This run uses the ASAP7 PDK with modified .lib files. The gates' delay, capacitance and power values were changed, so the results differ from those of the original ASAP7. The other PDK files (.lef, .gds, wire RC) are unchanged.

==> config.mk <==
export PLATFORM = asap7
export DESIGN_NAME = affine_loop_controller
export DESIGN_NICKNAME = d
export VERILOG_FILES = /design/src/rtl/clockwork_ctrl_pkg.sv /design/src/rtl/loop_level_counter.sv /design/src/rtl/affine_loop_controller.sv
export SDC_FILE = /design/constraint.sdc
export NUM_CORES = 1
export LEC_CHECK = 0
export BC_NLDM_LIB_FILES = /design/modified/asap7sc7p5t_AO_RVT_FF_nldm_211120.lib /design/modified/asap7sc7p5t_INVBUF_RVT_FF_nldm_220122.lib /design/modified/asap7sc7p5t_OA_RVT_FF_nldm_211120.lib /design/modified/asap7sc7p5t_SIMPLE_RVT_FF_nldm_211120.lib /design/modified/asap7sc7p5t_SEQ_RVT_FF_nldm_220123.lib
export BUFFER_PORTS_ARGS = -buffer_cell BUFx4_ASAP7_75t_R
export CAP_MARGIN = 10
export CORE_ASPECT_RATIO = 0.6
export CORE_UTILIZATION = 52
export CORNER = BC
export DETAILED_ROUTE_END_ITERATION = 6
export PLACE_DENSITY_LB_ADDON = 0.15
export SETUP_SLACK_MARGIN = 20.0
export SLEW_MARGIN = 20
export SYNTH_ARGS = -nofsm -noshare
export SYNTH_HDL_FRONTEND = slang
export SYNTH_HIERARCHICAL = 1
export SYNTH_MINIMUM_KEEP_SIZE = 0
export SYNTH_SLANG_ARGS = --single-unit
==> constraint.sdc <==
# times in ps, capacitances in fF
create_clock -name clk -period 820 [get_ports clk]
set_input_delay 82 -clock clk [delete_from_list [all_inputs] [get_ports clk]]
set_output_delay 82 -clock clk [all_outputs]
set_load 1 [all_outputs]
==> src/rtl/clockwork_ctrl_pkg.sv <==
// Shared types and widths for the affine loop controller.
//   ctrl_state_t : controller FSM states (IDLE, WAIT, RUN, DONE)
//   CTRL_WIDTH   : default width of each loop index / extent
//   ctrl_var_t   : one loop index at the default width
//   DELAY_WIDTH  : width of the start-delay counter
package clockwork_ctrl_pkg;

  localparam int unsigned CTRL_WIDTH  = 16;
  localparam int unsigned DELAY_WIDTH = 32;

  typedef logic [CTRL_WIDTH-1:0] ctrl_var_t;

  typedef enum logic [1:0] {
    IDLE = 2'd0,
    WAIT = 2'd1,
    RUN  = 2'd2,
    DONE = 2'd3
  } ctrl_state_t;

endpackage

==> src/rtl/loop_level_counter.sv <==
// One level of the loop nest: counts 0..extent-1 and wraps.
//   clk, rst : clock, async active-high reset
//   clr      : synchronous clear to zero (schedule restart)
//   inc      : advance this level by one
//   extent   : trip count of this level
//   value    : current index (registered)
//   wrap     : combinational carry out, high when inc hits the last index
module loop_level_counter
  import clockwork_ctrl_pkg::*;
#(
  parameter int unsigned WIDTH = CTRL_WIDTH
) (
  input  logic             clk,
  input  logic             rst,
  input  logic             clr,
  input  logic             inc,
  input  logic [WIDTH-1:0] extent,
  output logic [WIDTH-1:0] value,
  output logic             wrap
);

  // Extent 1 sits permanently at its wrap point, so carries pass straight through.
  assign wrap = inc && (value == extent - WIDTH'(1));

  always_ff @(posedge clk or posedge rst) begin
    if (rst) begin
      value <= '0;
    end else if (clr) begin
      value <= '0;
    end else if (inc) begin
      value <= wrap ? '0 : value + WIDTH'(1);
    end
  end

endmodule

==> src/rtl/affine_loop_controller.sv <==
// Iteration schedule generator for one compute op: after a start delay,
// walks a rectangular DIM-level loop nest issuing one strobe every II cycles.
//   clk, rst  : clock, async active-high reset
//   flush     : synchronous schedule (re)start
//   en        : global stall, 0 freezes all state
//   valid     : iteration strobe (registered)
//   ctrl_vars : loop indices, index 0 outermost (registered)
//   done      : whole nest issued (registered)
module affine_loop_controller
  import clockwork_ctrl_pkg::*;
#(
  parameter int unsigned WIDTH              = CTRL_WIDTH,
  parameter int unsigned DIM                = 3,
  parameter int unsigned EXTENTS [DIM]      = '{1, 64, 64},
  parameter int unsigned START_DELAY        = 0,
  parameter int unsigned II                 = 1
) (
  input  logic                      clk,
  input  logic                      rst,
  input  logic                      flush,
  input  logic                      en,
  output logic                      valid,
  output logic [DIM-1:0][WIDTH-1:0] ctrl_vars,
  output logic                      done
);

  localparam int unsigned           II_WIDTH   = 8;
  localparam logic [II_WIDTH-1:0]   II_LAST    = II_WIDTH'(II - 1);
  localparam logic [DELAY_WIDTH-1:0] DELAY_INIT = DELAY_WIDTH'(START_DELAY);

  // Elaboration-time parameter sanity.
  if (DIM < 1) begin : g_bad_dim
    $error("affine_loop_controller: DIM must be >= 1");
  end
  if (II == 0 || II > 255) begin : g_bad_ii
    $error("affine_loop_controller: II must be in 1..255");
  end

  ctrl_state_t                state;
  logic [DELAY_WIDTH-1:0]     delay_cnt;
  logic [II_WIDTH-1:0]        ii_cnt;
  logic [DIM-1:0][WIDTH-1:0]  idx;
  logic [DIM-1:0]             inc;
  logic [DIM-1:0]             wrap;
  logic                       strobe;
  logic                       last;

  // An iteration issues on this edge; flush suppresses it.
  assign strobe = (state == RUN) && (ii_cnt == '0) && en && !flush;
  // Every level wrapping at once means the final iteration of the nest.
  assign last   = wrap[0];

  // Odometer: innermost level steps on the strobe, outer levels on inner carry.
  for (genvar k = 0; k < DIM; k++) begin : g_level
    if (EXTENTS[k] == 0 || 64'(EXTENTS[k]) >= (64'(1) << WIDTH)) begin : g_bad_extent
      $error("affine_loop_controller: EXTENTS[%0d] out of range", k);
    end

    if (k == DIM - 1) begin : g_inner
      assign inc[k] = strobe;
    end else begin : g_outer
      assign inc[k] = wrap[k+1];
    end

    loop_level_counter #(
      .WIDTH (WIDTH)
    ) u_level (
      .clk    (clk),
      .rst    (rst),
      .clr    (flush),
      .inc    (inc[k]),
      .extent (WIDTH'(EXTENTS[k])),
      .value  (idx[k]),
      .wrap   (wrap[k])
    );
  end

  // Controller FSM with registered outputs.
  always_ff @(posedge clk or posedge rst) begin
    if (rst) begin
      state     <= IDLE;
      delay_cnt <= '0;
      ii_cnt    <= '0;
      valid     <= 1'b0;
      done      <= 1'b0;
      ctrl_vars <= '0;
    end else if (flush) begin
      valid     <= 1'b0;
      done      <= 1'b0;
      ctrl_vars <= '0;
      ii_cnt    <= '0;
      delay_cnt <= DELAY_INIT;
      state     <= (DELAY_INIT == '0) ? RUN : WAIT;
    end else if (en) begin
      valid <= 1'b0;
      case (state)
        IDLE: ;
        WAIT: begin
          if (delay_cnt == DELAY_WIDTH'(1)) begin
            state  <= RUN;
            ii_cnt <= '0;
          end else begin
            delay_cnt <= delay_cnt - DELAY_WIDTH'(1);
          end
        end
        RUN: begin
          if (ii_cnt == '0) begin
            valid     <= 1'b1;
            ctrl_vars <= idx;
            if (last) begin
              state <= DONE;
            end
          end
          ii_cnt <= (ii_cnt == II_LAST) ? '0 : ii_cnt + II_WIDTH'(1);
        end
        DONE: begin
          done      <= 1'b1;
          ctrl_vars <= '0;
        end
        default: state <= IDLE;
      endcase
    end else begin
      valid <= 1'b0;
    end
  end

endmodule

==> asap7_excerpts/config.mk <==
# From asap7/config.mk (excerpt)
# A value set with ?= is a default, which the design's own settings replace.
export DONT_USE_CELLS          = *x1p*_ASAP7* *xp*_ASAP7*
export DONT_USE_CELLS          += SDF* ICG*
export IO_PLACER_H             ?= M4
export IO_PLACER_V             ?= M5
export PLACE_DENSITY ?= 0.60
export MIN_ROUTING_LAYER       ?= M2
export MIN_CLK_ROUTING_LAYER   ?= M4
export MAX_ROUTING_LAYER       ?= M7
==> asap7_excerpts/tech.lef <==
# From asap7/lef/asap7_tech_1x_201209.lef (excerpt)
LAYER M1
  TYPE ROUTING ;
  DIRECTION VERTICAL ;
  PITCH 0.036 ;
  WIDTH 0.018 ;
END M1
LAYER M2
  TYPE ROUTING ;
  DIRECTION HORIZONTAL ;
  WIDTH 0.018 ;
  PITCH 0.045 0.036 ;
END M2
LAYER M3
  TYPE ROUTING ;
  DIRECTION VERTICAL ;
  PITCH 0.036 ;
  WIDTH 0.018 ;
END M3
LAYER M4
  TYPE ROUTING ;
  DIRECTION HORIZONTAL ;
  PITCH 0.048 ;
  WIDTH 0.024 ;
END M4
LAYER M5
  TYPE ROUTING ;
  DIRECTION VERTICAL ;
  PITCH 0.048 ;
  WIDTH 0.024 ;
END M5
LAYER M6
  TYPE ROUTING ;
  DIRECTION HORIZONTAL ;
  PITCH 0.064 ;
  WIDTH 0.032 ;
END M6
LAYER M7
  TYPE ROUTING ;
  DIRECTION VERTICAL ;
  PITCH 0.064 ;
  WIDTH 0.032 ;
  TYPE ROUTING ;
  DIRECTION VERTICAL ;
END M7
# From asap7/lef/asap7sc7p5t_28_R_1x_220121a.lef (excerpt)
SITE asap7sc7p5t
  CLASS CORE ;
  SIZE 0.054 BY 0.270 ;
END asap7sc7p5t
==> asap7_excerpts/setRC.tcl <==
# From asap7/setRC.tcl (excerpt)
# Resistance in kohm and capacitance in fF, per um of wire. Final timing uses extracted values instead.
set_layer_rc -layer M2 -resistance 4.62311E-02 -capacitance 1.84542E-01
set_layer_rc -layer M3 -resistance 3.63251E-02 -capacitance 1.53955E-01
set_layer_rc -layer M4 -resistance 2.03083E-02 -capacitance 1.89434E-01
set_layer_rc -layer M5 -resistance 1.93005E-02 -capacitance 1.71593E-01
set_layer_rc -layer M6 -resistance 1.18619E-02 -capacitance 1.76146E-01
set_layer_rc -layer M7 -resistance 1.25311E-02 -capacitance 1.47030E-01
set_wire_rc -signal -resistance 3.23151E-02 -capacitance 1.73323E-01
set_wire_rc -clock -resistance 5.13971E-02 -capacitance 1.44549E-01
==> asap7_excerpts/modified/cells.lib <==
/* modified .lib: these are not the original PDK's values */
/* Excerpt of the modified library that the flow read. Cells: for some kinds of gate, the type with
   the most instances after synthesis of the first run. Some cells of the worst setup path after
   synthesis of the first run are included. Delay tables are given for some arcs of that path, cut
   to the rows and columns near its slews and loads. Of an arc's conditions, only those that set its
   delay on the path are kept. Further tables are examples, with their first few index points only.
   Units and nominal conditions, the same in each file, are given once. Everything else is left out.
   */
/* /design/modified/asap7sc7p5t_AO_RVT_FF_nldm_211120.lib (modified) */
library (asap7sc7p5t_AO_RVT_FF_nldm_211120) {
  delay_model : table_lookup;
  capacitive_load_unit (1,ff);
  leakage_power_unit : "1pW";
  time_unit : "1ps";
  voltage_unit : "1V";
  nom_voltage : 0.77;
  lu_table_template (delay_template_7x7_x1) {
    variable_1 : input_net_transition;
    variable_2 : total_output_net_capacitance;
  }
  cell (AO21x1_ASAP7_75t_R) {
    area : 0.08748;
    leakage_power () {
      value : 190.275;
    }
    pin (Y) {
      direction : output;
      function : "(A1 * A2) + (B)";
      timing () {
        related_pin : "B";
        timing_sense : positive_unate;
        timing_type : combinational;
        when : "(!A1 * A2)";
        cell_rise (delay_template_7x7_x1) {
          index_1 ("5, 10, 20");
          index_2 ("0.72, 1.44");
          values ( \
            "8.48126, 10.2317", \
            "9.70208, 11.4295", \
            "11.4417, 13.2049" \
          );
        }
      }
    }
    pin (A1) {
      direction : input;
      capacitance : 0.502206;
      rise_capacitance : 0.502206;
      fall_capacitance : 0.495394;
    }
    pin (A2) {
      direction : input;
      capacitance : 0.51368;
      rise_capacitance : 0.51368;
      fall_capacitance : 0.513541;
    }
    pin (B) {
      direction : input;
      capacitance : 0.513915;
      rise_capacitance : 0.507723;
      fall_capacitance : 0.513915;
    }
  }
  cell (AOI221x1_ASAP7_75t_R) {
    area : 0.20412;
    pin (Y) {
      direction : output;
      function : "(!A1 * !B1 * !C) + (!A1 * !B2 * !C) + (!A2 * !B1 * !C) + (!A2 * !B2 * !C)";
      timing () {
        related_pin : "C";
        timing_sense : negative_unate;
        timing_type : combinational;
        when : "(A1 * !A2 * B1 * !B2)";
        cell_rise (delay_template_7x7_x1) {
          index_1 ("5, 10");
          index_2 ("0.72, 1.44, 2.88");
          values ( \
            "7.45357, 9.72249, 14.2379", \
            "8.53218, 10.8433, 15.3805" \
          );
        }
      }
    }
    pin (A1) {
      direction : input;
      capacitance : 0.790287;
      rise_capacitance : 0.776468;
      fall_capacitance : 0.790287;
    }
    pin (A2) {
      direction : input;
      capacitance : 0.753064;
      rise_capacitance : 0.74498;
      fall_capacitance : 0.753064;
    }
    pin (B1) {
      direction : input;
      capacitance : 0.792227;
      rise_capacitance : 0.7796;
      fall_capacitance : 0.792227;
    }
    pin (B2) {
      direction : input;
      capacitance : 0.75913;
      rise_capacitance : 0.751638;
      fall_capacitance : 0.75913;
    }
    pin (C) {
      direction : input;
      capacitance : 0.772206;
      rise_capacitance : 0.772206;
      fall_capacitance : 0.771254;
    }
  }
}
/* /design/modified/asap7sc7p5t_INVBUF_RVT_FF_nldm_220122.lib (modified) */
library (asap7sc7p5t_INVBUF_RVT_FF_nldm_211120) {
  lu_table_template (delay_template_7x7_x1) {
    variable_1 : input_net_transition;
    variable_2 : total_output_net_capacitance;
  }
  cell (BUFx2_ASAP7_75t_R) {
    area : 0.0729;
    leakage_power () {
      value : 108.723;
    }
    pin (Y) {
      direction : output;
      function : "A";
      timing () {
        related_pin : "A";
        timing_sense : positive_unate;
        timing_type : combinational;
        cell_fall (delay_template_7x7_x1) {
          index_1 ("10, 20, 40");
          index_2 ("5.76, 11.52");
          values ( \
            "17.2457, 22.9364", \
            "19.818, 25.4741", \
            "23.9287, 29.6592" \
          );
        }
      }
    }
    pin (A) {
      direction : input;
      capacitance : 0.605894;
      rise_capacitance : 0.605894;
      fall_capacitance : 0.605541;
    }
  }
  cell (INVx1_ASAP7_75t_R) {
    area : 0.04374;
    leakage_power () {
      value : 35.8778;
    }
    pin (Y) {
      direction : output;
      function : "!A";
      timing () {
        related_pin : "A";
        timing_sense : negative_unate;
        timing_type : combinational;
        cell_rise (delay_template_7x7_x1) {
          index_1 ("5, 10, 20");
          index_2 ("1.44, 2.88, 5.76");
          values ( \
            "4.76071, 7.32886, 12.3942", \
            "5.87751, 8.43409, 13.5258", \
            "7.74158, 10.7698, 15.8642" \
          );
        }
      }
    }
    pin (A) {
      direction : input;
      capacitance : 0.594833;
      rise_capacitance : 0.5948;
      fall_capacitance : 0.594833;
    }
  }
}
/* /design/modified/asap7sc7p5t_OA_RVT_FF_nldm_211120.lib (modified) */
library (asap7sc7p5t_OA_RVT_FF_nldm_211120) {
  lu_table_template (delay_template_7x7_x1) {
    variable_1 : input_net_transition;
    variable_2 : total_output_net_capacitance;
  }
  cell (OA21x2_ASAP7_75t_R) {
    area : 0.10206;
    leakage_power () {
      value : 166.934;
    }
    pin (Y) {
      direction : output;
      function : "(A1 * B) + (A2 * B)";
      timing () {
        related_pin : "A1";
        timing_sense : positive_unate;
        timing_type : combinational;
        cell_rise (delay_template_7x7_x1) {
          index_1 ("5, 10, 20");
          index_2 ("1.44, 2.88, 5.76");
          values ( \
            "11.0461, 12.8333, 15.8947", \
            "12.0782, 13.8659, 16.9249", \
            "14.0571, 15.8264, 18.8791" \
          );
        }
      }
    }
    pin (A1) {
      direction : input;
      capacitance : 0.463768;
      rise_capacitance : 0.45759;
      fall_capacitance : 0.463768;
    }
    pin (A2) {
      direction : input;
      capacitance : 0.486368;
      rise_capacitance : 0.486368;
      fall_capacitance : 0.486316;
    }
    pin (B) {
      direction : input;
      capacitance : 0.477241;
      rise_capacitance : 0.477241;
      fall_capacitance : 0.471939;
    }
  }
}
/* /design/modified/asap7sc7p5t_SIMPLE_RVT_FF_nldm_211120.lib (modified) */
library (asap7sc7p5t_SIMPLE_RVT_FF_nldm_250407) {
  lu_table_template (delay_template_7x7) {
    variable_1 : input_net_transition;
    variable_2 : total_output_net_capacitance;
  }
  power_lut_template (power_template_7x7) {
    variable_1 : input_transition_time;
    variable_2 : total_output_net_capacitance;
  }
  cell (AND3x1_ASAP7_75t_R) {
    area : 0.08748;
    cell_leakage_power : 86.4063;
    leakage_power () {
      value : 86.4063;
    }
    pin (Y) {
      direction : output;
      function : "(A * B * C)";
      internal_power () {
        related_pin : "C";
        rise_power (power_template_7x7) {
          index_1 ("5, 10, 20");
          index_2 ("0.72, 1.44");
          values ( \
            "0.351261, 0.3608", \
            "0.340904, 0.35034", \
            "0.331294, 0.337467" \
          );
        }
      }
    }
    pin (A) {
      direction : input;
      capacitance : 0.574923;
      rise_capacitance : 0.574131;
      fall_capacitance : 0.574923;
    }
    pin (B) {
      direction : input;
      capacitance : 0.538953;
      rise_capacitance : 0.538953;
      fall_capacitance : 0.529123;
    }
    pin (C) {
      direction : input;
      capacitance : 0.567967;
      rise_capacitance : 0.567967;
      fall_capacitance : 0.557461;
    }
  }
  cell (AND4x1_ASAP7_75t_R) {
    area : 0.10206;
    pin (Y) {
      direction : output;
      function : "(A * B * C * D)";
      timing () {
        related_pin : "B";
        timing_sense : positive_unate;
        timing_type : combinational;
        cell_rise (delay_template_7x7) {
          index_1 ("5, 10, 20, 40");
          index_2 ("0.72, 1.44");
          values ( \
            "14.0312, 16.0275", \
            "14.6612, 16.6525", \
            "16.0196, 18.0066", \
            "18.1602, 20.2044" \
          );
        }
      }
    }
    pin (A) {
      direction : input;
      capacitance : 0.578679;
      rise_capacitance : 0.577621;
      fall_capacitance : 0.578679;
    }
    pin (B) {
      direction : input;
      capacitance : 0.540196;
      rise_capacitance : 0.540196;
      fall_capacitance : 0.530918;
    }
    pin (C) {
      direction : input;
      capacitance : 0.538658;
      rise_capacitance : 0.538658;
      fall_capacitance : 0.528556;
    }
    pin (D) {
      direction : input;
      capacitance : 0.554449;
      rise_capacitance : 0.554449;
      fall_capacitance : 0.543706;
    }
  }
  cell (NAND2x1_ASAP7_75t_R) {
    area : 0.08748;
    cell_leakage_power : 174.524;
    leakage_power () {
      value : 174.524;
    }
    pin (Y) {
      direction : output;
      function : "(!A) + (!B)";
      timing () {
        related_pin : "A";
        timing_sense : negative_unate;
        timing_type : combinational;
        cell_fall (delay_template_7x7) {
          index_1 ("10, 20");
          index_2 ("5.76, 11.52");
          values ( \
            "16.1557, 27.1783", \
            "18.0627, 29.1219" \
          );
        }
      }
    }
    pin (A) {
      direction : input;
      capacitance : 0.873974;
      rise_capacitance : 0.873974;
      fall_capacitance : 0.846701;
    }
    pin (B) {
      direction : input;
      capacitance : 0.875246;
      rise_capacitance : 0.873941;
      fall_capacitance : 0.875246;
    }
  }
  cell (NOR2x1_ASAP7_75t_R) {
    area : 0.08748;
    cell_leakage_power : 87.1585;
    leakage_power () {
      value : 87.1585;
    }
    pin (Y) {
      direction : output;
      function : "(!A * !B)";
      timing () {
        related_pin : "A";
        timing_sense : negative_unate;
        timing_type : combinational;
        cell_rise (delay_template_7x7) {
          index_1 ("5, 10");
          index_2 ("0.72, 1.44");
          values ( \
            "5.69748, 7.28375", \
            "6.72087, 8.35777" \
          );
        }
      }
    }
    pin (A) {
      direction : input;
      capacitance : 0.99139;
      rise_capacitance : 0.958003;
      fall_capacitance : 0.99139;
    }
    pin (B) {
      direction : input;
      capacitance : 1.00481;
      rise_capacitance : 1.00481;
      fall_capacitance : 1.00303;
    }
  }
  cell (OR3x1_ASAP7_75t_R) {
    area : 0.08748;
    cell_leakage_power : 96.1048;
    leakage_power () {
      value : 96.1048;
    }
    pin (Y) {
      direction : output;
      function : "(A) + (B) + (C)";
    }
    pin (A) {
      direction : input;
      capacitance : 0.68638;
      rise_capacitance : 0.68638;
      fall_capacitance : 0.68509;
    }
    pin (B) {
      direction : input;
      capacitance : 0.643846;
      rise_capacitance : 0.631533;
      fall_capacitance : 0.643846;
    }
    pin (C) {
      direction : input;
      capacitance : 0.678581;
      rise_capacitance : 0.664821;
      fall_capacitance : 0.678581;
    }
  }
  cell (OR5x1_ASAP7_75t_R) {
    area : 0.11664;
    pin (Y) {
      direction : output;
      function : "(A) + (B) + (C) + (D) + (E)";
      timing () {
        related_pin : "D";
        timing_sense : positive_unate;
        timing_type : combinational;
        cell_fall (delay_template_7x7) {
          index_1 ("10, 20");
          index_2 ("0.72, 1.44, 2.88");
          values ( \
            "30.3514, 33.3691, 38.2557", \
            "31.922, 34.9397, 39.8235" \
          );
        }
      }
    }
    pin (A) {
      direction : input;
      capacitance : 0.595707;
      rise_capacitance : 0.595707;
      fall_capacitance : 0.593708;
    }
    pin (B) {
      direction : input;
      capacitance : 0.548602;
      rise_capacitance : 0.536638;
      fall_capacitance : 0.548602;
    }
    pin (C) {
      direction : input;
      capacitance : 0.546498;
      rise_capacitance : 0.533953;
      fall_capacitance : 0.546498;
    }
    pin (D) {
      direction : input;
      capacitance : 0.546924;
      rise_capacitance : 0.533405;
      fall_capacitance : 0.546924;
    }
    pin (E) {
      direction : input;
      capacitance : 0.589731;
      rise_capacitance : 0.575352;
      fall_capacitance : 0.589731;
    }
  }
  cell (TIEHIx1_ASAP7_75t_R) {
    area : 0.04374;
    cell_leakage_power : 1.28862;
    leakage_power () {
      value : 1.28862;
    }
    pin (H) {
      direction : output;
      function : "1";
    }
  }
  cell (XNOR2x2_ASAP7_75t_R) {
    area : 0.16038;
    cell_leakage_power : 293.293;
    leakage_power () {
      value : 293.293;
    }
    pin (Y) {
      direction : output;
      function : "(A * B) + (!A * !B)";
      timing () {
        related_pin : "A";
        timing_sense : non_unate;
        timing_type : combinational;
        cell_rise (delay_template_7x7) {
          index_1 ("5, 10, 20");
          index_2 ("1.44, 2.88");
          values ( \
            "19.2838, 21.3925", \
            "20.3584, 22.4721", \
            "22.239, 24.35" \
          );
        }
      }
      internal_power () {
        related_pin : "B";
        rise_power (power_template_7x7) {
          index_1 ("5, 10");
          index_2 ("1.44, 2.88, 5.76");
          values ( \
            "1.35814, 1.37957, 1.39776", \
            "1.34516, 1.36531, 1.38461" \
          );
        }
      }
    }
    pin (A) {
      direction : input;
      capacitance : 1.00648;
      rise_capacitance : 1.00052;
      fall_capacitance : 1.00648;
    }
    pin (B) {
      direction : input;
      capacitance : 0.943336;
      rise_capacitance : 0.943336;
      fall_capacitance : 0.853942;
    }
  }
}
/* /design/modified/asap7sc7p5t_SEQ_RVT_FF_nldm_220123.lib (modified) */
library (asap7sc7p5t_SEQ_RVT_FF_nldm_220123) {
  lu_table_template (delay_template_7x7) {
    variable_1 : input_net_transition;
    variable_2 : total_output_net_capacitance;
  }
  power_lut_template (passive_power_template_7x1) {
    variable_1 : input_transition_time;
  }
  cell (DFFASRHQNx1_ASAP7_75t_R) {
    area : 0.37908;
    leakage_power () {
      value : 232.619;
    }
    pin (QN) {
      direction : output;
      function : "IQN";
      timing () {
        related_pin : "CLK";
        timing_sense : non_unate;
        timing_type : rising_edge;
        cell_rise (delay_template_7x7) {
          index_1 ("5, 10, 20");
          index_2 ("0.72, 1.44");
          values ( \
            "35.8356, 39.2615", \
            "37.3052, 40.741", \
            "39.9318, 43.3679" \
          );
        }
      }
    }
    pin (CLK) {
      direction : input;
      capacitance : 0.412585;
      rise_capacitance : 0.412585;
      fall_capacitance : 0.412426;
      internal_power () {
        when : "(!D * !RESETN * !SETN * !QN)";
        rise_power (passive_power_template_7x1) {
          index_1 ("5, 10, 20");
          values ( \
            "0.277635, 0.273618, 0.269727" \
          );
        }
      }
    }
    pin (D) {
      direction : input;
      capacitance : 0.511212;
      rise_capacitance : 0.511212;
      fall_capacitance : 0.508819;
    }
    pin (RESETN) {
      direction : input;
      capacitance : 0.658385;
      rise_capacitance : 0.658385;
      fall_capacitance : 0.656248;
    }
    pin (SETN) {
      direction : input;
      capacitance : 0.954857;
      rise_capacitance : 0.95293;
      fall_capacitance : 0.954857;
    }
    ff (IQN,IQNN) {
      clear : "!SETN";
      clocked_on : "CLK";
      next_state : "!D";
      preset : "!RESETN";
    }
  }
}
# results with the modified .lib
# After elaboration in Yosys (flattened, before gate mapping)
# Cells that the tools add are included.
op_classes:
  addsub: 5
  eq_ne: 10
  muxes: 35
  n_reduce_logical: 22
op_table:
  columns: ["cell", "count"]
  rows:
  - ["16-bit 2-to-1 mux", 9]
  - ["48-bit 2-to-1 mux", 3]
  - ["32-bit 2-to-1 mux", 4]
  - ["48-bit one-hot mux with 2 select lines", 1]
  - ["16-bit by 1-bit adder with 16-bit output, second input constant", 3]
  - ["16-bit by 6-bit == test with 1-bit output, second input constant", 2]
  - ["32-bit by 1-bit == test with 1-bit output, second input constant", 1]
  - ["8-bit 2-to-1 mux", 4]
  - ["32-bit by 1-bit subtractor with 32-bit output, second input constant", 1]
  - ["16-bit logical NOT", 1]
  - ["8-bit one-hot mux with 2 select lines", 1]
  - ["2-bit nonzero test", 6]
  - ["2-bit 2-to-1 mux", 5]
  - ["3-bit AND reduction", 3]
  - ["8-bit by 1-bit adder with 8-bit output, second input constant", 1]
  - ["8-bit logical NOT", 1]
  - ["1-bit 2-to-1 mux", 7]
  - ["1-bit logical AND", 6]
  - ["3-bit by 2-bit != test with 1-bit output, second input constant", 2]
  - ["3-bit nonzero test", 2]
  - ["5-bit AND reduction", 1]
  - ["2-bit == test, second input constant", 2]
  - ["2-bit one-hot mux with 2 select lines", 1]
  - ["3-bit != test, second input constant", 1]
  - ["other kinds (4)", 4]
word_totals:
  regBits: 140

# Logic depth before layout (Yosys ltp)
# Gate-level depths: netlist of the first run.
logic_depth:
  depth_word: 12
  ltp_mapped: 19

# Modules after synthesis
# The synthesis of the first run kept the hierarchy.
by_module_without_submodules:
  columns: ["module", "instances", "cells_each", "area_per_inst_um2", "seq_area_each_um2"]
  rows:
  - ["affine_loop_controller", 1, 422, 64.108, 34.875]
  - ["loop_level_counter at g_level[1].u_level ...", 2, 195, 24.042, 6.065]
  - ["loop_level_counter at g_level[0].u_level", 1, 222, 26.783, 6.065]

# Least setup slack after synthesis of the first run
# No wires, ideal clock.
synth_path:
  path_type: "input-to-reg"
  start: "input flush"
  end: "register g_level[0].u_level.value[15]"
  t_arrival_ps: 339.8
  path_slack_ps: 466.0
  path_stages: 18
  path_buffers: 1
  cell_sequence: "INVx1 AND3x1 AND3x1 INVx1 AOI221x1 AND4x1 AND4x1 AND5x1 INVx1 AOI221x1 AND4x1 AND4x1 AND5x1 NAND2x1 BUFx2 OR5x1 AOI21x1 AO21x1"
synth_between:
  elab_chain_len: 8
synth_rtl:
  columns: ["item", "line", "text"]
  rows:
  - ["from (decl)", "affine_loop_controller.sv:20", "input logic flush,"]
  - ["1-bit logical NOT (*)", "affine_loop_controller.sv:49", "assign strobe = (state == RUN) && (ii_cnt == '0) && en && !flush;"]
  - ["1-bit logical AND (*)", "affine_loop_controller.sv:49", null]
  - ["via inc[2]", "affine_loop_controller.sv:43", "logic [DIM-1:0] inc;"]
  - ["1-bit logical AND (*)", "loop_level_counter.sv:23", "assign wrap = inc && (value == extent - WIDTH'(1));"]
  - ["via inc[1]", "affine_loop_controller.sv:43", null]
  - ["1-bit logical AND (*)", "loop_level_counter.sv:23", null]
  - ["via inc[0]", "affine_loop_controller.sv:43", null]
  - ["1-bit logical AND", "loop_level_counter.sv:23", null]
  - ["16-bit 2-to-1 mux", "loop_level_counter.sv:31", "value <= wrap ? '0 : value + WIDTH'(1);"]
  - ["16-bit 2-to-1 mux", "loop_level_counter.sv:30", "end else if (inc) begin"]
  - ["16-bit 2-to-1 mux", "loop_level_counter.sv:28", "end else if (clr) begin"]
  - ["to (signal assigned)", "loop_level_counter.sv:31", null]
  - ["to (decl)", "loop_level_counter.sv:18", "output logic [WIDTH-1:0] value,"]
# The timed path passes the listed nets; every way through them passes the cells marked *. The select of a mux whose other input is x is not followed.
# A chain may end at the register's enable or synchronous reset.

# Worst setup path in the final report of the first run
layout_path:
  start: "input flush"
  end: "register g_level[0].u_level.value[10]"
# The elaborated chain is that of the path after synthesis.

# Cells and area after synthesis of the first run, for the excerpt's cell types
synth_cells_by_type:
  columns: ["lib_cell", "count", "total_area_um2"]
  rows:
  - ["DFFASRHQNx1", 140, 53.071]
  - ["INVx1", 136, 5.949]
  - ["AND3x1", 99, 8.661]
  - ["AO21x1", 94, 8.223]
  - ["XNOR2x2", 52, 8.340]
  - ["OA21x2", 52, 5.307]
  - ["OR3x1", 51, 4.461]
  - ["BUFx2", 36, 2.624]
  - ["AND4x1", 32, 3.266]
  - ["NOR2x1", 31, 2.712]
  - ["NAND2x1", 21, 1.837]
  - ["OR5x1", 19, 2.216]
  - ["AOI221x1", 4, 0.816]
  - ["TIEHIx1", 4, 0.175]
  - ["types not in the excerpt (27)", 263, 31.318]
  - ["total", 1034, 138.977]

# Slew, load and delay along the worst setup path after synthesis of the first run
# No wires, ideal clock.
synth_path_start:
  path_type: "input-to-reg"
  port_arrival_ps: 82.0
synth_path_arcs:
  columns: ["lib_cell", "pins", "edges", "input_transition_ps", "fanout", "load_fF", "cell_delay_ps"]
  rows:
  - ["INVx1", "A->Y", "fall->rise", 0.0, 9, 4.85, 9.7]
  - ["AND3x1", "C->Y", "rise->rise", 20.1, 3, 1.62, 15.3]
  - ["AND3x1", "C->Y", "rise->rise", 10.0, 3, 2.11, 15.5]
  - ["INVx1", "A->Y", "rise->fall", 11.8, 2, 1.77, 6.1]
  - ["AOI221x1", "C->Y", "fall->rise", 7.7, 2, 0.88, 8.5]
  - ["AND4x1", "B->Y", "rise->rise", 13.0, 1, 0.55, 14.6]
  - ["AND4x1", "D->Y", "rise->rise", 6.5, 1, 0.46, 14.3]
  - ["AND5x1", "B->Y", "rise->rise", 6.1, 2, 1.60, 20.2]
  - ["INVx1", "A->Y", "rise->fall", 12.0, 2, 1.77, 6.2]
  - ["AOI221x1", "C->Y", "fall->rise", 7.8, 2, 0.88, 8.5]
  - ["AND4x1", "B->Y", "rise->rise", 13.0, 1, 0.55, 14.6]
  - ["AND4x1", "D->Y", "rise->rise", 6.5, 1, 0.46, 14.3]
  - ["AND5x1", "B->Y", "rise->rise", 6.1, 4, 2.91, 22.6]
  - ["NAND2x1", "A->Y", "rise->fall", 17.1, 9, 5.79, 17.6]
  - ["BUFx2", "A->Y", "fall->fall", 27.6, 10, 6.58, 22.2]
  - ["OR5x1", "D->Y", "fall->fall", 16.1, 1, 0.88, 32.0]
  - ["AOI21x1", "A2->Y", "fall->rise", 11.8, 1, 0.51, 7.0]
  - ["AO21x1", "B->Y", "rise->rise", 7.9, 1, 0.51, 8.7]
synth_capture:
  t_arrival_ps: 339.8
  required_time_ps: 805.9
  path_slack_ps: 466.0

# results with the modified .lib
==> metrics.md, run 1 <==
| Metric | Value |
|---|---|
| Pins Over Slew Limit | `0` |
| Syn_area_per_cell | `0.134 um2` |
| Antenna fix cells | `0` |
| CP most frequent cell | `AND4x1` |
| Root Buffer Master | `BUFx4` |
| Int Pwr | `about 0.24 mW` |
| Via/cell ratio | `roughly 7.1` |
| Comb pwr share | `0.180` |
| Sequential power share | `0.314` |
| Clk pwr share | `0.506` |
| Synthesized area | `139 um2` |
| Max Freq | `2.49 GHz` |
| Residual DRC | `0` |
| CTS buffer count | `17` |
| Total number of vias | `10.4k` |
| GRT Util Overall | `0.101` |
| Min cycle time layout | `402 ps` |
| Endpoints failing setup | `0` |
| Core area | `262 um2` |
| Max Root-Sink Buffers | `2` |
| Total gr overflow | `0` |
| Chip width | `23.1 um` |
| Final nets | `1,363` |
| CTS tree | `built` |
| Detailed Route Iter0 Violations | `244` |
| Row cnt | `46` |
| DP HPWL | `1.96 mm` |
| Die area | `~340 um2` |
| Slowest stage delay, CP | `between 40 and 50 ps` |
| Port buffer count | `53` |
| Final Hold Viols | `0` |
| H-tree depth | `4` |
| Rel. slew slack | `0.277` |
| First-pass iteration count of the detailed router | `4` |
| Critical path's slowest cell | `NAND2x1` |
| Initial Util | `0.531` |
| Pin count of the biggest net entering global routing | `70` |
| Wirelength per Cell | `1.87 um` |
| First-pass GRT wire length | `4.45 mm` |
| I/O pin total | `54` |
| Area Overhead vs Synth | `15.3%` |
| RSZ-0062 raised after global routing | `no` |
| Post-synthesis sequential area ratio | `0.382` |
| Clock Skews | `5.70 ps` |
| Ys Warns | `35` |
| Filler cell count | `1,439` |
| Post-Syn Instances | `1,034` |
| Switch share | `0.382` |
| Synth cell types | `approximately 40` |
| Crit Path Max Fanout | `36` |
| Flops & latches, synth | `140` |
| Clock latency on the worst-skew pair | `54 ps` |
| CP Launch Type | `primary input` |
| Power Dens Cells | `around 2400 mW/mm2` |
| Crit share post-route | `0.490` |
| Setup CP Type | `primary input to flip-flop` |
| Share of layout cells above drive strength 1 | `0.228` |
| Most common cell after layout, fill and taps aside | `TIELOx1` |
| GPL Wtd Cong | `0.571` |
| Setup bufs post-CTS | `0` |
| CP Data Arrival Time | `437 ps` |
| Sw Pwr | `0.149 mW` |
| Drt total wl | `between 2 and 3 mm` |
| CTS clk-pin slew, worst paths | `approximately 8.3 ps` |
| Worst-margin pin slew | `231 ps` |
| Peak VDD IR | `0.00172 V` |
| CP cell instances | `BUFx4 > INVx1 > AND3x1 > AND3x1 > INVx1 > AOI221x1 > AND4x1 > AND4x1 > AND5x1 > INVx1 > AOI221x1 > AND4x1 > AND4x1 > AND5x1 > NAND2x1 > OR5x1 > AOI21x1 > AO21x1` |
| LEAKAGE | `136 nW` |
| Detail Route Antenna Nets | `0` |
| Crit path capture type | `flip-flop` |
| Post_cts resized | `0` |
| Die height | `14.7 um` |
| Cts hold-fix bufs | `0` |
| Post-Route Utilization | `0.612` |
| Vias in the first global route | `9,203` |
| Clk sink count | `140` |
| Outcome | `finished clean` |
| Commonest cells after routing, fill and taps aside | `163 x TIELOx1, 149 x TIEHIx1, 140 x DFFASRHQNx1` |
| Critical Path RT | `about 860 ps` |
| TNS Setup | `0 ps` |
| Min-delay worst type | `flip-flop to flip-flop` |
| Max-Cap Viols | `0` |
Yosys cell counts:
| cell type | instances | area [um2] |
|---|---|---|
| AND2x4 | 1 | 0.146 |
| NAND3x2 | 2 | 0.583 |
| BUFx6f | 7 | 1.02 |
| AND3x1 | 99 | 8.66 |
| XNOR2x1 | 2 | 0.350 |
| AND5x2 | 4 | 1.17 |
| OA21x2 | 52 | 5.31 |
| AOI221x1 | 4 | 0.816 |
| BUFx3 | 10 | 0.875 |
| TIEHIx1 | 4 | 0.175 |
| AO21x1 | 94 | 8.22 |
| OR2x2 | 20 | 1.75 |
| XOR2x2 | 21 | 3.37 |
| AND2x2 | 35 | 3.06 |
| OA31x2 | 2 | 0.437 |
| OA211x2 | 22 | 2.57 |
| XNOR2x2 | 52 | 8.34 |
| OR4x1 | 31 | 3.16 |
| DFFASRHQNx1 | 140 | 53.1 |
| OR3x4 | 2 | 0.262 |
| AND4x1 | 32 | 3.27 |
| TIELOx1 | 1 | 0.0437 |
| OAI21x1 | 11 | 1.28 |
| INVx1 | 136 | 5.95 |
| AO221x1 | 4 | 0.583 |
| NOR3x1 | 9 | 1.44 |
| NAND3x1 | 2 | 0.321 |
| BUFx2 | 36 | 2.62 |
| OR4x2 | 3 | 0.350 |
| AND5x1 | 15 | 1.75 |
| OAI22x1 | 3 | 0.437 |
| NAND2x1 | 21 | 1.84 |
| AND4x2 | 2 | 0.233 |
| AO32x1 | 8 | 0.933 |
| NOR2x1 | 31 | 2.71 |
| OR3x2 | 2 | 0.204 |
| BUFx4f | 2 | 0.233 |
| AOI21x1 | 32 | 3.73 |
| OR5x1 | 19 | 2.22 |
| AO21x2 | 10 | 1.02 |
| OR3x1 | 51 | 4.46 |
through the flow:
step | setup slack [ps] | cell area, um2 | power (mW) | instances | hold slack (ps)
floorplan | 466 | 152 | 0.189 | 1341 | 35.2
global placement | 376 | 156 | 0.192 | 1432 | 37.2
detailed placement | 370 | 156 | 0.193 | 1432 | 37.2
CTS | 420 | 160 | 0.390 | 1462 | 37.5
global route | 405 | 160 | 0.403 | 1462 | 39.7
finish | 418 | 160 | 0.389 | 1462 | 37.8
final cells by class:
| class | instances | area, um2 | share of cell area |
|---|---|---|---|
| multi-input combinational | 698 | 75.0 | 0.468 |
| tie | 312 | 13.6 | 0.0852 |
| sequential | 140 | 53.1 | 0.331 |
| tap | 92 | 2.68 | 0.0167 |
| inverter | 136 | 5.95 | 0.0371 |
| timing repair buffer | 54 | 5.50 | 0.0343 |
| clock inverter | 12 | 0.875 | 0.00546 |
| clock buffer | 18 | 3.48 | 0.0218 |
per-layer routing:
metal | track usage | vias up | wire length, um
M1 | - | 3966 | -
M2 | 0.265 | 5753 | 1190
M3 | 0.180 | 621 | 1220
M4 | 0.0301 | 63 | 282
M5 | 0.0219 | 0 | 48
M6 | 0 | 0 | 0
M7 | 0 | - | 0
critical path, delay by kind of cell:
family / cells / cell delay [ps]
AOI/OAI and AO/OA: 4 / 37
buffers and inverters: 4 / 74
and+or+nand+nor: 10 / 227
state kept, by name, summed over array words and instances, names as in the netlist:
name	flops
g_level.u_level/value	48
state	2
delay_cnt	32
ii_cnt	8
done	1
valid	1
ctrl_vars	48
power groups by stage:
stage,clock network (mW),logic [mW],registers [mW]
after floorplan,0,0.0650,0.124
after global placement,0,0.0679,0.124
after detailed placement,0,0.0681,0.124
after CTS,0.199,0.0682,0.122
after global routing,0.207,0.0741,0.122
final,0.197,0.0700,0.122
path summary, 6_finish.rpt:
| path | from | to | slack, ps | cells after the start |
|---|---|---|---|---|
| min reg2reg | ii_cnt[7]$_DFFE_PP0P_ | ii_cnt[7]$_DFFE_PP0P_ | 38 | 1 |
| min | ii_cnt[7]$_DFFE_PP0P_ | ii_cnt[7]$_DFFE_PP0P_ | 38 | 1 |
| max reg2reg | ii_cnt[4]$_DFFE_PP0P_ | g_level[0].u_level/value[10]$_DFFE_PP0P_ | 441 | 17 |
| max in group asynchronous | rst | ctrl_vars[41]$_DFFE_PP0P_ | 675 | 3 |
| min in group asynchronous | rst | g_level[0].u_level/value[0]$_DFFE_PP0P_ | 45 | 2 |
| max | flush | g_level[0].u_level/value[10]$_DFFE_PP0P_ | 418 | 18 |
cells by family after synthesis:
group | Yosys count | synth area share
buffers and inverters | 191 | 0.0770
DFF | 140 | 0.382
other | 5 | 0.00157
xor gates and xnor gates | 75 | 0.0868
AOI/OAI and AO/OA | 242 | 0.182
and+or+nand+nor | 381 | 0.270
(Power assumes the default switching activity.)
==> inputs of run 2 (changes only) <==
- ABC_AREA: not set -> 1
- clock period: 820 -> 330 ps (I/O delays scaled with it)
# results with the modified .lib
==> run 2 against run 1 <==
Effect of this change: register-to-register slack worse by 430 ps; critical path type is now flip-flop to flip-flop; sequential power grew to 3.7 times the previous value; flip-flop and latch count stayed put; synthesized area rose by 27%; wire length rose by 30%; via count up 24%; critical path depth grew 11; highest routed layer unchanged; utilization down 0.64 points; largest power group unchanged; total power rose to 4.7 times the previous value; clock-buffer cell count up 2; combinational power grew to 9.7 times the previous value.
==> metrics.md, run 2 <==
| Metric | Value |
|---|---|
| Total chip power | `1.83 mW (+370%)` |
| Detailed Route Iter0 Violations | `307 (+26%)` |
| Outcome | `finished clean` |
| Drt total wl | `3.56 mm (+30%)` |
| Endpoints failing setup | `0 (unchanged)` |
| Max-Cap Viols | `0 (unchanged)` |
| Slowest stage delay, CP | `40 ps (-5 ps)` |
| Placed Cells | `1,864 (+30%)` |
| Power Dens Cells | `9050 mW/mm2 (+270%)` |
| Top Registers | `ctrl_vars x48, g_level.u_level/value x48, delay_cnt x32` |
| Die area | `419 um2 (+24%)` |
| Commonest cells in the netlist | `218 x INVx1, 209 x OAI21x1, 149 x AND3x1, 149 x NAND2x1, 140 x DFFASRHQNx1` |
| Worst-margin pin slew | `127 ps (-104 ps)` |
| Commonest cells after routing, fill and taps aside | `218 x INVx1, 209 x OAI21x1, 149 x AND3x1` |
| Total gr overflow | `0 (unchanged)` |
| Min cycle time layout | `320 ps` |
| Max Root-Sink Buffers | `2 (unchanged)` |
| Residual DRC | `0 (unchanged)` |
| CP Launch Type | `flip-flop` |
| Syn_area_per_cell | `0.122 um2 (-9.4%)` |
| Flops & latches, synth | `140 (unchanged)` |
| Post-Layout Cell Count | `1,901 (+30%)` |
| Final Cell Area | `202 um2 (+26%)` |
| Most common cell after layout, fill and taps aside | `INVx1` |
| TNS Setup | `0 ps (unchanged)` |
| WHS | `9.14 ps (-28.6 ps)` |
| Clk sink count | `140 (unchanged)` |
| Vias in the first global route | `11.5k (+25%)` |
| Post-Syn Instances | `1,447 (+40%)` |
| Switch share | `0.419 (+0.0374)` |
| Sequential power share | `0.246 (-0.068)` |
| Sw Pwr | `0.766 mW (+420%)` |
| LEAKAGE | `189 nW (+38%)` |
| Root Buffer Master | `BUFx8` |
| Initial Util | `0.530 (-0.00167)` |
| Pins Over Slew Limit | `0 (unchanged)` |
| Int Pwr | `1.06 mW (+340%)` |
| DP HPWL | `2.67 mm (+36%)` |
| Post-synth ARST share | `1.00 (unchanged)` |
| Placed Area | `195 um2 (+25%)` |
| I/O pin total | `54 (unchanged)` |
| Critical Path RT | `364 ps (-492 ps)` |
| Crit path capture type | `flip-flop` |
| GPL Wtd Cong | `0.564 (-1.2%)` |
| Crit share post-route | `0.969` |
| Antenna fix cells | `0 (unchanged)` |
| Area Overhead vs Synth | `14.4%` |
| Port buffer count | `53 (unchanged)` |
| Die height | `16.3 um (+11%)` |
| CP Data Arrival Time | `354 ps (-84 ps)` |
| Final nets | `1,788 (+31%)` |
| First-pass GRT wire length | `5.74 mm (+29%)` |
| Total number of vias | `12.9k (+24%)` |
| Wirelength per Cell | `1.87 um (about the same)` |
| Main flop type after synthesis | `DFFASRHQNx1` |
| Critical path's slowest cell | `DFFASRHQNx1` |
| CTS tree | `built` |
| Core area | `333 um2 (+27%)` |
| Crit Path Max Fanout | `3 (-92%)` |
| Final Hold Viols | `0 (unchanged)` |
| Chip width | `25.8 um (+12%)` |
| Ys Warns | `35 (unchanged)` |
| Peak VDD IR | `0.00504 V (+190%)` |
| Cell with the most instances after synthesis | `INVx1` |
| Synth cell types | `37 (-9.8%)` |
| Area leader, netlist | `DFFASRHQNx1` |
| Share of the synthesized area in the top cell type | `0.301 (-0.0808)` |
| Post-synthesis sequential area ratio | `0.301 (-0.0808)` |
| Clk pwr share | `0.381 (-0.125)` |
| First-pass iteration count of the detailed router | `5 (+1)` |
| H-tree depth | `4 (unchanged)` |
| Rel. slew slack | `0.604 (+0.326)` |
| Max Freq | `3.13 GHz` |
| Synthesized area | `176 um2 (+27%)` |
| Share of layout cells above drive strength 1 | `0.166 (-0.0626)` |
| Detail Route Antenna Nets | `0 (unchanged)` |
| Min-delay worst type | `primary input to flip-flop` |
| Comb pwr share | `0.373 (+0.193)` |
| GRT Util Overall | `0.105 (+0.00437)` |
| Clock Skews | `7.49 ps (+1.79 ps)` |
| RSZ-0062 raised after global routing | `yes` |
| Clock latency on the worst-skew pair | `51 ps (-3 ps)` |
| Pin count of the biggest net entering global routing | `64 (-8.6%)` |
| Via/cell ratio | `6.80 (-4.4%)` |
| Top post-synthesis cells by area | `DFFASRHQNx1 30%, OAI21x1 14%, AND3x1 7.4%, NAND2x1 7.4%, NOR2x1 6.5%` |
| Setup CP Type | `flip-flop to flip-flop` |
| CTS clk-pin slew, worst paths | `8 ps (about the same)` |
| Row cnt | `52 (+13%)` |
| CTS buffer count | `17 (unchanged)` |
-- run 2: cells by family (layout without fill, tap and decap cells) --
logic type             count (synthesis)  count (layout)  share of synthesized area
flip-flops                           140             140                      0.301
AND/OR/NAND/NOR                      573             573                      0.317
other                                  5             292                    0.00124
AO/OA/AOI/OAI                        398             398                      0.245
buffers and inverters                275             338                     0.0842
XOR/XNOR                              56              56                     0.0514
-- run 2: path summary, 6_finish.rpt --
check / startpoint / end / slack [ps] / cells past startpoint
worst max-delay path: ii_cnt[0]$_DFFE_PP0P_ / state[1]$_DFFE_PP0P_ / 10 / 29
worst min-delay path: en / valid$_DFF_PP0_ / 9 / 3
worst max register to register: ii_cnt[0]$_DFFE_PP0P_ / state[1]$_DFFE_PP0P_ / 10 / 29
worst min register to register: delay_cnt[7]$_DFFE_PP0P_ / delay_cnt[7]$_DFFE_PP0P_ / 38 / 1
max in group asynchronous: rst / ctrl_vars[40]$_DFFE_PP0P_ / 230 / 4
min in group asynchronous: rst / g_level[2].u_level/value[0]$_DFFE_PP0P_ / 11 / 3
-- run 2: layout make-up --
cell class / instances / area [um2]
sequential: 140 / 53.1
clock inverter: 12 / 1.01
multi-input combinational: 1027 / 108
fill: 1874 / 131
timing repair buffer: 74 / 7.46
tap: 104 / 3.03
inverter: 232 / 10.4
clock buffer: 20 / 5.66
tie: 292 / 12.8
-- run 2: metrics by stage --
step                utilization  setup WS [ps]
finish                    0.606           10.2
global route              0.606          -4.74
CTS                       0.606           8.94
detailed placement        0.585           6.99
global placement          0.585           10.7
floorplan                     -           14.9
-- run 2: power groups by stage --
| stage | Combinational [mW] | Clock [mW] | Sequential, mW |
|---|---|---|---|
| finish | 0.682 | 0.695 | 0.449 |
| global route | 0.719 | 0.725 | 0.455 |
| CTS | 0.676 | 0.701 | 0.450 |
| detailed placement | 0.674 | 0 | 0.454 |
| global placement | 0.667 | 0 | 0.453 |
| floorplan | 0.617 | 0 | 0.447 |
-- run 2: worst max-delay path: cells and delay by family, from the launching register on --
kind	cells	cell delay [ps]
AO/OA/AOI/OAI	5	56
buffers and inverters	1	5
flip-flops	1	40
AND/OR/NAND/NOR	23	201
-- run 2: metal layers --
| metal | vias up | track usage | wire (um) |
|---|---|---|---|
| M7 | - | 0 | 0 |
| M6 | 0 | 0 | 0 |
| M5 | 0 | 0.0155 | 40 |
| M4 | 42 | 0.0254 | 310 |
| M3 | 614 | 0.200 | 1670 |
| M2 | 7204 | 0.274 | 1540 |
| M1 | 5073 | - | - |
-- run 2: repair_timing --
action                     CTS  global route
hold buffers                 1             0
gates resized for setup      1             0
setup buffers                2             2
pin swaps                    6             2
setup endpoints to repair   18            18
hold endpoints to repair     5             0
